===== config.mk =====
export PLATFORM = asap7
export DESIGN_NAME = usb_phy_seq
export DESIGN_NICKNAME = d
export VERILOG_FILES = /design/src/rtl/usb_phy_seq_pkg.sv /design/src/rtl/synch_2.sv /design/src/rtl/usb_phy_seq.sv
export SDC_FILE = /design/constraint.sdc
export NUM_CORES = 1
export LEC_CHECK = 0
export BUFFER_PORTS_ARGS = -buffer_cell BUFx2_ASAP7_75t_R
export CAP_MARGIN = 10
export CORE_ASPECT_RATIO = 1.75
export CORE_UTILIZATION = 50
export CORNER = WC
export DETAILED_ROUTE_END_ITERATION = 8
export PLACE_DENSITY_LB_ADDON = 0.3
export SLEW_MARGIN = 40
export SYNTH_ARGS = -nofsm -noshare
export SYNTH_HDL_FRONTEND = slang
export SYNTH_SLANG_ARGS = --single-unit

===== constraint.sdc =====
# times in ps, capacitances in fF
create_clock -name clk_50 -period 1435 [get_ports clk_50]
set_input_delay 143.5 -clock clk_50 [delete_from_list [all_inputs] [get_ports clk_50]]
set_output_delay 143.5 -clock clk_50 [all_outputs]
set_load 0.5 [all_outputs]

===== src/rtl/usb_phy_seq_pkg.sv =====
// Shared state encoding, pin-level table and 50 MHz timing defaults for the PHY sequencer.
package usb_phy_seq_pkg;

    typedef enum logic [2:0] {
        ST_STRAP = 3'd0,
        ST_HOLD  = 3'd1,
        ST_WAIT  = 3'd2,
        ST_READY = 3'd3,
        ST_FAIL  = 3'd4
    } state_e;

    // Defaults for a 50 MHz clock; STATUS_TIMEOUT is 1 ms.
    localparam int unsigned DEF_STRAP_CYCLES   = 16;
    localparam int unsigned DEF_HOLD_CYCLES    = 4;
    localparam int unsigned DEF_STATUS_TIMEOUT = 50000;
    localparam int unsigned DEF_MAX_RETRY      = 3;
    localparam int unsigned DEF_CNT_W          = 20;

    typedef struct packed {
        logic strap_en;
        logic phy_reset_n;
        logic usb_reset_n;
        logic out_enable;
        logic ready;
        logic fail;
    } pins_t;

    // Pin levels for each state; unknown encodings fall back to the strap window.
    function automatic pins_t state_pins(state_e st);
        pins_t p;
        unique case (st)
            ST_STRAP: p = '{strap_en: 1'b1, phy_reset_n: 1'b0, usb_reset_n: 1'b0,
                            out_enable: 1'b0, ready: 1'b0, fail: 1'b0};
            ST_HOLD:  p = '{strap_en: 1'b1, phy_reset_n: 1'b1, usb_reset_n: 1'b0,
                            out_enable: 1'b0, ready: 1'b0, fail: 1'b0};
            ST_WAIT:  p = '{strap_en: 1'b0, phy_reset_n: 1'b1, usb_reset_n: 1'b1,
                            out_enable: 1'b1, ready: 1'b0, fail: 1'b0};
            ST_READY: p = '{strap_en: 1'b0, phy_reset_n: 1'b1, usb_reset_n: 1'b1,
                            out_enable: 1'b1, ready: 1'b1, fail: 1'b0};
            ST_FAIL:  p = '{strap_en: 1'b0, phy_reset_n: 1'b0, usb_reset_n: 1'b0,
                            out_enable: 1'b0, ready: 1'b0, fail: 1'b1};
            default:  p = '{strap_en: 1'b1, phy_reset_n: 1'b0, usb_reset_n: 1'b0,
                            out_enable: 1'b0, ready: 1'b0, fail: 1'b0};
        endcase
        return p;
    endfunction

endpackage


===== src/rtl/synch_2.sv =====
// Generic two-flop synchronizer with a selectable reset level.
module synch_2 #(
    parameter bit RESET_VAL = 1'b0
) (
    input  logic clk_i,
    input  logic rst_i,
    input  logic d_i,
    output logic q_o
);

    logic meta_q;
    logic sync_q;

    // Two back-to-back flops resolve metastability on the asynchronous input.
    always_ff @(posedge clk_i) begin
        if (rst_i) begin
            meta_q <= RESET_VAL;
            sync_q <= RESET_VAL;
        end else begin
            meta_q <= d_i;
            sync_q <= meta_q;
        end
    end

    assign q_o = sync_q;

endmodule


===== src/rtl/usb_phy_seq.sv =====
// USB 3.0 PHY power-up sequencer: strap window, reset release and PHY_STATUS handshake.
module usb_phy_seq
    import usb_phy_seq_pkg::*;
#(
    parameter int unsigned STRAP_CYCLES   = DEF_STRAP_CYCLES,
    parameter int unsigned HOLD_CYCLES    = DEF_HOLD_CYCLES,
    parameter int unsigned STATUS_TIMEOUT = DEF_STATUS_TIMEOUT,
    parameter int unsigned MAX_RETRY      = DEF_MAX_RETRY,
    parameter int unsigned CNT_W          = DEF_CNT_W
) (
    input  logic       clk_50,
    input  logic       reset,
    input  logic       restart,
    input  logic       phy_status_async,
    output logic       strap_en,
    output logic       phy_reset_n,
    output logic       usb_reset_n,
    output logic       out_enable,
    output logic       ready,
    output logic       fail,
    output logic [1:0] retry_count
);

    localparam logic [CNT_W-1:0] StrapLast   = CNT_W'(STRAP_CYCLES - 1);
    localparam logic [CNT_W-1:0] HoldLast    = CNT_W'(HOLD_CYCLES - 1);
    localparam logic [CNT_W-1:0] TimeoutLast = CNT_W'(STATUS_TIMEOUT - 1);
    localparam logic [1:0]       MaxRetry    = 2'(MAX_RETRY);

    logic phy_status_s;

    // Idles high so a reset PHY looks "not ready" until the pin is really sampled.
    synch_2 #(
        .RESET_VAL (1'b1)
    ) u_status_sync (
        .clk_i (clk_50),
        .rst_i (reset),
        .d_i   (phy_status_async),
        .q_o   (phy_status_s)
    );

    state_e           state_q, state_d;
    logic [CNT_W-1:0] cnt_q, cnt_d;
    logic [1:0]       retry_q, retry_d;
    pins_t            pins_q, pins_d;

    // Next state, dwell counter and retry bookkeeping; pins follow the next state.
    always_comb begin
        state_d = state_q;
        cnt_d   = cnt_q + CNT_W'(1);
        retry_d = retry_q;
        unique case (state_q)
            ST_STRAP: if (cnt_q == StrapLast) state_d = ST_HOLD;
            ST_HOLD:  if (cnt_q == HoldLast) state_d = ST_WAIT;
            ST_WAIT: begin
                // Status beats a coincident timeout.
                if (!phy_status_s) begin
                    state_d = ST_READY;
                end else if (cnt_q == TimeoutLast) begin
                    if (retry_q == MaxRetry) begin
                        state_d = ST_FAIL;
                    end else begin
                        state_d = ST_STRAP;
                        retry_d = retry_q + 2'd1;
                    end
                end
            end
            ST_READY, ST_FAIL: cnt_d = cnt_q;
            default: state_d = ST_STRAP;
        endcase
        if (state_d != state_q) cnt_d = '0;
        if (restart) begin
            state_d = ST_STRAP;
            cnt_d   = '0;
            retry_d = '0;
        end
        pins_d = state_pins(state_d);
    end

    // State, counter and registered pin levels all update on the same edge.
    always_ff @(posedge clk_50) begin
        if (reset) begin
            state_q <= ST_STRAP;
            cnt_q   <= '0;
            retry_q <= '0;
            pins_q  <= state_pins(ST_STRAP);
        end else begin
            state_q <= state_d;
            cnt_q   <= cnt_d;
            retry_q <= retry_d;
            pins_q  <= pins_d;
        end
    end

    assign strap_en    = pins_q.strap_en;
    assign phy_reset_n = pins_q.phy_reset_n;
    assign usb_reset_n = pins_q.usb_reset_n;
    assign out_enable  = pins_q.out_enable;
    assign ready       = pins_q.ready;
    assign fail        = pins_q.fail;
    assign retry_count = retry_q;

endmodule

==> results of run 1 <==
==> worst max path at each step <==
stage,start,endpoint,slack (ps),cells after the start
after CTS,cnt_q[6]$_SDFFE_PP0N_,cnt_q[4]$_SDFFE_PP0N_,934,6
after global placement,cnt_q[6]$_SDFFE_PP0N_,cnt_q[16]$_SDFFE_PP0N_,887,5
after floorplan,cnt_q[0]$_SDFFE_PP0N_,cnt_q[16]$_SDFFE_PP0N_,966,7
after global routing,cnt_q[6]$_SDFFE_PP0N_,strap_en$_SDFF_PP1_,919,7
final,cnt_q[6]$_SDFFE_PP0N_,strap_en$_SDFF_PP1_,930,7
after detailed placement,cnt_q[6]$_SDFFE_PP0N_,cnt_q[0]$_SDFFE_PP0N_,939,6
==> placed cells by master (no fill, tap or decap), types with 2 or more instances in the layout <==
cell type	count
INVx1	28
AND4x1	23
AO31x2	11
NAND2x1	10
OAI21x1	3
DFFHQNx1	32
OR4x1	14
OA31x2	4
OR2x2	9
BUFx3	7
OR3x1	17
OA21x2	3
OA211x2	2
OR5x1	6
NAND3x1	2
AND3x1	7
NOR3x1	2
BUFx2	18
NOR2x1	11
AOI21x1	4
==> stage by stage <==
| step | worst slack (ps) | power, W | cell area (µm²) |
|---|---|---|---|
| 6_report | 930 | 0.0000338 | 30.5 |
| 2_1_floorplan | 966 | 0.0000228 | 27.9 |
| 3_3_place_gp | 887 | 0.0000229 | 29.3 |
| 5_1_grt | 919 | 0.0000345 | 30.5 |
| 3_5_place_dp | 939 | 0.0000230 | 29.7 |
| 4_1_cts | 934 | 0.0000339 | 30.4 |
==> final cells by class <==
class | count | share of cell area, %
timing repair buffer | 18 | 4.63
sequential | 32 | 30.6
multi-input combinational | 137 | 51.7
clock buffer | 8 | 2.05
tap | 72 | 6.88
inverter | 29 | 4.20
==> power breakdown <==
part	internal (W)	switching [W]	total, W
Combinational	0.000000392	0.000000492	0.00000116
Sequential	0.0000207	0.000000165	0.0000210
Clock	0.00000481	0.00000681	0.0000116
Total	0.0000259	0.00000746	0.0000338
==> registers in the layout, summed over array words and instances (netlist names) <==
register / count
cnt_q: 20
state_q: 3
retry_count: 2
fail: 1
phy_reset_n: 1
ready: 1
strap_en: 1
u_status_sync.meta_q: 1
u_status_sync.q_o: 1
usb_reset_n: 1
==> critical path, delay by kind of cell (launching register included) <==
kind	cells	cell delay (ps)
DFF	1	102
and+or+nand+nor	4	273
buffers and inverters	2	89
AOI/OAI and AO/OA	1	34
==> kinds of logic (layout without fill, tap and decap cells) <==
group / after synthesis / after routing / share of synthesized area (%)
AND/OR/NAND/NOR: 106 / 106 / 37.4
AO/OA/AOI/OAI: 29 / 29 / 17.9
XOR/XNOR: 2 / 2 / 1.15
buffers and inverters: 47 / 55 / 10.1
flip-flops: 32 / 32 / 33.4
==> metal layers <==
metal / global-route usage [%] / wire length [µm] / vias up
M6: 0 / 0 / 0
M1: - / - / 787
M5: 2.60 / 13 / 0
M3: 16.8 / 283 / 61
M4: 1.46 / 24 / 8
M2: 12.7 / 171 / 1036
M7: 0 / 0 / -
==> results.ini, run 1 <==
[setup_path]
r2r-start=cnt_q[6]$_SDFFE_PP0N_
critPathSlowestCell=DFFHQNx1
slowest_delay_ps=102
path_max_fanout=8
start_kind=flop
crit_arrival_ps=575
r2r-end=strap_en$_SDFF_PP1_
rrSetupSlack_ps=930
crit_path_end_kind=flop
crit_path_cell_trace=BUFx3, BUFx3, OR5x1, OR5x1, OR5x1, AOI21x1, NOR2x2
required_ps=1505
crit_type=flop to flop
cpMostUsedCell=OR5x1
worst-r2r-cell-count=7

[finish]
nets=227
drive_above_1_share_pct=27.7
multi_input_area_um2=15.8
diodes=0
instances_no_fill=296
regArea_um2=9.33
syn2layout_area_growth_pct=9.29
utilization_pct=55.9
fillers=307

[global_route]
grt_pass1_vias=1846
grt_start_max_net_pins=21
grt_pass1_wl_um=825
grt-ovfl-total=0
grt_usage_pct=7.03

[routing]
ant_nets=0
first_iter_violations=40
routed_wl_um=492
wl_per_cell_um=1.66
drc=0
via_count=1892
first_pass_iters=3
vias_per_cell=6.39

[clocking]
numCtsBuffers=5
cts_setup_buffers=0
cts_tree=done
h-tree-depth=2
ctsRootBufferMaster=BUFx2
cts_resized=0
cts-hold-fix-buffers=0
cts_max_path_buffers=2
path_clk_slew_ps=45
clock_latency_ps=75
cts.sinks=32

[pwr]
irDropWorstVdd_v=0.000822
power_density_nw_per_um2=1110
p_leak_nw=364

[worst_hold_path]
hold_depth=1
min_path_type=flop to flop
worstHoldEndpoint=u_status_sync.q_o$_SDFF_PP1_
min_from=u_status_sync.meta_q$_SDFF_PP1_

[yosys]
synth_most_common_cell=DFFHQNx1
synthCells=216
synth_cell_types=30
ys_seq_area_share_pct=33.4
ys.flop_type=DFFHQNx1
ys_warn_count=1
async_flop_share_pct=0
mappedNetlistArea_um2=27.9
synthTopCellsByArea=DFFHQNx1 33%, AO31x2 9.2%, AND4x1 8.4%, OR3x1 5.3%, OR4x1 5.1%
synth_top_area_share_pct=33.4
avgSynthCellArea_um2=0.129
yosysTopAreaCell=DFFHQNx1
syn_nets=220
synth_common_cells=32 x DFFHQNx1, 29 x INVx1, 23 x AND4x1, 17 x OR3x1, 14 x OR4x1
ys_seq_elements=32

[timing]
hold_slack_ps=67.8
hold_viol_final=0
rsz0062_at_grt=false
slew_headroom_pct=55.3
setup_tns_ps=0
worstMarginPinSlew_ps=143
fin_crit_ps=505
finalCritPeriodShare_pct=35.2
max_freq_mhz=1980
slew_violations=0
finClkSkew_ps=7.59
final-setup-viol-count=0

[run_status]
status=completed

[die]
initial_core_util_pct=51.2
die_w_um=7.65
core-area_um2=54.6
die_h_um=11.9
io_pins=12
die_area_um2=90.9
rows=36

[placed_design]
place_inst=286
dp_hpwl_um=372
gp_congestion=0.493
io_buffers=11

[flow_run]
maxCapViolations=0

(Power assumes the default switching activity.)
==> run 2, diff against run 1 <==
==> constraint.sdc (replaced) <==
# times in ps, capacitances in fF
create_clock -name clk_50 -period 515 [get_ports clk_50]
set_input_delay 51.5 -clock clk_50 [delete_from_list [all_inputs] [get_ports clk_50]]
set_output_delay 51.5 -clock clk_50 [all_outputs]
set_load 0.5 [all_outputs]
==> results.ini, run 2 (synthesis gave the netlist of run 1 again) <==
[routing]
routed_wl_um=501  ; +1.8%
first_pass_iters=3  ; unchanged
via_count=1899  ; +0.37%
wl_per_cell_um=1.63  ; -1.8%
vias_per_cell=6.19  ; -3.2%
first_iter_violations=23  ; -43%
drc=0  ; unchanged
ant_nets=0  ; unchanged

[finish]
instances_no_fill=307  ; +3.7%
drive_above_1_share_pct=30.6  ; +3.0 points
largest_register_ffs=20  ; unchanged
regMostFlops=cnt_q
nets=238  ; +4.8%
final_common_cell=BUFx2
diodes=0  ; unchanged
fillers=309  ; +0.65%
final_cell_mix=33 x BUFx2, 32 x DFFHQNx1, 29 x INVx1
syn2layout_area_growth_pct=12.1

[timing]
slew_headroom_pct=54.5  ; -0.86 points
slew_violations=0  ; unchanged
rsz0062_at_grt=false
final-setup-viol-count=0  ; unchanged
finalCritPeriodShare_pct=90.7  ; +55 points
max_freq_mhz=2140  ; +8.2%
worstMarginPinSlew_ps=146  ; +2.75 ps
finClkSkew_ps=7.26  ; -0.324 ps
fin_ws_ps=48.1  ; -882 ps
setup_tns_ps=0  ; unchanged
fin_crit_ps=467  ; -38.2 ps
hold_viol_final=0  ; unchanged

[die]
die_w_um=7.65  ; unchanged
die_h_um=11.9  ; unchanged
initial_core_util_pct=51.2  ; unchanged
io_pins=12  ; unchanged
die_area_um2=90.9  ; unchanged
rows=36  ; unchanged
core-area_um2=54.6  ; unchanged

[clocking]
cts_setup_buffers=0  ; unchanged
ctsRootBufferMaster=BUFx2
path_clk_slew_ps=46  ; about the same
numCtsBuffers=5  ; unchanged
cts.sinks=32  ; unchanged
cts_max_path_buffers=2  ; unchanged
cts_tree=done
h-tree-depth=2  ; unchanged
clock_latency_ps=76  ; about the same

[setup_path]
path_max_fanout=12  ; +4
cp_num_buf_inv=1  ; -1
slowest_delay_ps=113  ; +11 ps
start_kind=flop
required_ps=588  ; -917 ps
crit_path_end_kind=flop
crit_type=flop to flop
critPathSlowestCell=DFFHQNx1
crit_arrival_ps=540  ; -35 ps
crit_family=simple AND/OR/NAND/NOR gates
crit_path_cell_trace=OR2x2, OR4x1, OR5x1, AO32x1, BUFx6f, AND4x1

[global_route]
grt_pass1_wl_um=846  ; +2.5%
grt_start_max_net_pins=16  ; -24%
grt_pass1_vias=1935  ; +4.8%
grt_usage_pct=7.39  ; +0.36 points
grt-ovfl-total=0  ; unchanged

[placed_design]
place_inst=297  ; +3.8%
gp_congestion=0.496  ; +0.51%
io_buffers=11  ; unchanged
dp_hpwl_um=392  ; +5.4%
dpl_worst_slack_ps=58.0  ; -881 ps

[worst_hold_path]
min_path_type=primary input to flop

[pwr]
power_density_nw_per_um2=2980  ; +170%
irDropWorstVdd_v=0.00236  ; +190%
p_leak_nw=376  ; +3.3%

[flow_run]
maxCapViolations=0  ; unchanged

[run_status]
status=completed

-- run 2: cell types whose count changed in the layout (fill, tap and decap cells not counted), sizes merged --
| cell | delta |
|---|---|
| BUF | +11 |
-- run 2: cell type report --
class	instances	area, µm²	area share [%]
Multi-Input combinational cell	137	15.8	50.4
Clock buffer	8	0.627	2.00
Tap cell	72	2.10	6.70
Sequential cell	32	9.33	29.8
Inverter	29	1.27	4.05
Timing Repair Buffer	29	2.22	7.08
-- run 2: path summary, 6_finish.rpt --
check	startpoint	endpoint	slack, ps	depth (start not counted)
worst max-delay path	cnt_q[8]$_SDFFE_PP0N_	cnt_q[12]$_SDFFE_PP0N_	48	6
worst min-delay path	restart	retry_count[0]$_SDFFE_PP0P_	20	3
worst max register to register	cnt_q[8]$_SDFFE_PP0N_	cnt_q[12]$_SDFFE_PP0N_	48	6
worst min register to register	u_status_sync.meta_q$_SDFF_PP1_	u_status_sync.q_o$_SDFF_PP1_	68	1
-- run 2: worst reg2reg max path, stage by stage (launching register included) --
cell      delay, ps
DFFHQNx1        113
OR2x2            55
OR4x1            59
OR5x1            72
AO32x1           82
BUFx6f           51
AND4x1           30
-- run 2: layer usage --
layer / vias up / routed length, µm / GRT usage (%)
M4: 13 / 22 / 1.91
M2: 1029 / 164 / 12.3
M3: 48 / 296 / 17.8
M5: 0 / 18 / 3.42
M6: 0 / 0 / 0
M1: 809 / - / -
M7: - / 0 / 0
-- run 2: through the flow --
step / power [W] / instance area, µm² / utilization (%) / hold slack (ps)
floorplan: 0.0000629 / 27.9 / - / 53.7
global placement: 0.0000637 / 30.5 / 56.0 / 68.2
detailed placement: 0.0000637 / 30.5 / 56.0 / 68.6
CTS: 0.0000937 / 31.2 / 57.2 / 1.85
global route: 0.0000958 / 31.3 / 57.4 / 18.2
finish: 0.0000933 / 31.3 / 57.4 / 20.4
-- run 2: timing repair --
action,CTS,global route
endpoints found under the setup margin,0,0
hold buffers,1,1
hold endpoints to repair,1,1
resized for setup,0,0
-- run 2: where the power goes --
| part | total (W) | internal (W) | switching [W] |
|---|---|---|---|
| sequential | 0.0000581 | 0.0000578 | 0.000000255 |
| combinational | 0.00000329 | 0.00000136 | 0.00000165 |
| clock | 0.0000319 | 0.0000134 | 0.0000185 |
| total | 0.0000933 | 0.0000725 | 0.0000204 |
==> run 3, diff against run 2 <==
--- a/config.mk
+++ b/config.mk
@@ -5,13 +5,14 @@
 export SDC_FILE = /design/constraint.sdc
 export NUM_CORES = 1
 export LEC_CHECK = 0
-export BUFFER_PORTS_ARGS = -buffer_cell BUFx2_ASAP7_75t_R
 export CAP_MARGIN = 10
 export CORE_ASPECT_RATIO = 1.75
 export CORE_UTILIZATION = 50
 export CORNER = WC
 export DETAILED_ROUTE_END_ITERATION = 8
-export PLACE_DENSITY_LB_ADDON = 0.3
+export DONT_BUFFER_PORTS = 1
+export PLACE_DENSITY = 0.79
+export RECOVER_POWER = 50
 export SLEW_MARGIN = 40
 export SYNTH_ARGS = -nofsm -noshare
 export SYNTH_HDL_FRONTEND = slang
==> results.ini, run 3 (synthesis gave the netlist of run 1 again) <==
[worst_hold_path]
min_path_type=primary input to flop

[routing]
first_iter_violations=21  ; -8.7%
vias_per_cell=6.33  ; +2.4%
routedLengthm2_um=160  ; -2.4%
via_count=1887  ; -0.63%
drc=0  ; unchanged
route.m3.wl_um=282  ; -4.7%
ant_nets=0  ; unchanged
m4_length_um=21  ; -4.5%
routed_wl_um=475  ; -5.2%
wl_per_cell_um=1.59  ; -2.3%
first_pass_iters=2  ; -1

[die]
core-area_um2=54.6  ; unchanged
initial_core_util_pct=51.2  ; unchanged
die_w_um=7.65  ; unchanged
rows=36  ; unchanged
die_h_um=11.9  ; unchanged
io_pins=12  ; unchanged
die_area_um2=90.9  ; unchanged

[placed_design]
dpl_worst_slack_ps=64.9  ; +6.89 ps
dp_hpwl_um=365  ; -6.9%
place_inst=285  ; -4.0%
gp_congestion=0.498  ; +0.54%
io_buffers=0  ; -11

[finish]
final_cell_mix=32 x DFFHQNx1, 29 x INVx1, 24 x BUFx2
fillers=313  ; +1.3%
drive_above_1_share_pct=27.9  ; -2.8 points
syn2layout_area_growth_pct=9.81
diodes=0  ; unchanged
instances_no_fill=298  ; -2.9%
nets=229  ; -3.8%
largest_register_ffs=20  ; unchanged
regMostFlops=cnt_q
final_common_cell=DFFHQNx1

[setup_path]
path_max_fanout=12  ; unchanged
crit_arrival_ps=534  ; -6 ps
crit_type=flop to flop
crit_path_end_kind=flop
required_ps=587  ; about the same
start_kind=flop

[flow_run]
maxCapViolations=0  ; unchanged

[timing]
final-setup-viol-count=0  ; unchanged
slew_violations=0  ; unchanged
fin_crit_ps=462  ; -5.16 ps
rsz0062_at_grt=false
fin_ws_ps=53.2  ; +5.16 ps
slew_headroom_pct=55.7  ; +1.2 points
finClkSkew_ps=9.74  ; +2.47 ps
worstMarginPinSlew_ps=142  ; -3.76 ps
max_freq_mhz=2170  ; +1.1%
setup_tns_ps=0  ; unchanged
finalCritPeriodShare_pct=89.7  ; -1.0 points
hold_viol_final=0  ; unchanged

[clocking]
cts_tree=done
h-tree-depth=2  ; unchanged
cts.sinks=32  ; unchanged
cts_setup_buffers=0  ; unchanged
cts_max_path_buffers=2  ; unchanged
numCtsBuffers=5  ; unchanged
clock_latency_ps=78  ; +2 ps
ctsRootBufferMaster=BUFx2
path_clk_slew_ps=52  ; +6 ps
cts_resized=0  ; unchanged

[run_status]
status=completed

[global_route]
grt_start_max_net_pins=16  ; unchanged
grtUsagem2_pct=11.7  ; -0.61 points
use_m4_pct=1.64  ; -0.27 points
grt_pass1_vias=1891  ; -2.3%
grt_usage_pct=6.69  ; -0.71 points
top_usage_layer=M3
grt-ovfl-total=0  ; unchanged
grt_pass1_wl_um=790  ; -6.6%
use_m3_pct=16.6  ; -1.2 points

[pwr]
finalPower_w=0.0000970  ; +4.0%
power_density_nw_per_um2=3160  ; +6.1%
p_leak_nw=358  ; -4.9%
irDropWorstVdd_v=0.00167  ; -29%

-- run 3: area by class of cell --
cell class | count | area (µm²) | area share [%]
Inverter | 29 | 1.27 | 4.13
Multi-Input combinational cell | 137 | 15.8 | 51.4
Sequential cell | 32 | 9.33 | 30.4
Clock buffer | 7 | 0.642 | 2.09
Clock inverter | 1 | 0.0729 | 0.238
Timing Repair Buffer | 20 | 1.49 | 4.85
Tap cell | 72 | 2.10 | 6.84
-- run 3: where the power goes --
group           total (W)  switching (W)  internal [W]
clock network   0.0000357      0.0000195     0.0000162
registers       0.0000580    0.000000204     0.0000577
logic          0.00000327     0.00000170    0.00000131
total           0.0000970      0.0000214     0.0000752
-- run 3: path summary, 6_finish.rpt --
check,cells after the start,endpoint,start,slack [ps]
worst min-delay path,4,u_status_sync.q_o$_SDFF_PP1_,reset,20
worst max-delay path,6,cnt_q[14]$_SDFFE_PP0N_,cnt_q[3]$_SDFFE_PP0N_,53
worst max register to register,6,cnt_q[14]$_SDFFE_PP0N_,cnt_q[3]$_SDFFE_PP0N_,53
worst min register to register,1,u_status_sync.q_o$_SDFF_PP1_,u_status_sync.meta_q$_SDFF_PP1_,68
-- run 3: metrics by stage --
| stage | area (µm²) | util (%) | hold slack, ps |
|---|---|---|---|
| after global routing | 30.7 | 56.2 | 18.1 |
| after floorplan | 27.9 | - | 53.7 |
| after global placement | 29.6 | 54.2 | 54.8 |
| final | 30.7 | 56.2 | 19.7 |
| after detailed placement | 29.6 | 54.2 | 57.0 |
| after CTS | 30.7 | 56.2 | 18.6 |
-- run 3: layer usage --
metal | vias up | part of all wire [%]
M1 | 791 | -
M2 | 1018 | 34
M3 | 65 | 59
M4 | 13 | 4.4
M5 | 0 | 2.1
M6 | 0 | 0
M7 | - | 0
-- run 3: repair_timing --
| action | CTS | global route |
|---|---|---|
| setup endpoints to repair | 0 | 0 |
| endpoints found under the hold margin | 6 | 0 |
| hold buffers | 5 | 0 |
-- run 3: worst max-delay path, stage by stage, from the launching register on --
cell	delay, ps
DFFHQNx1	107
OR4x1	82
OR3x1	60
OR3x1	47
OA211x2	81
BUFx3	51
AND4x1	30
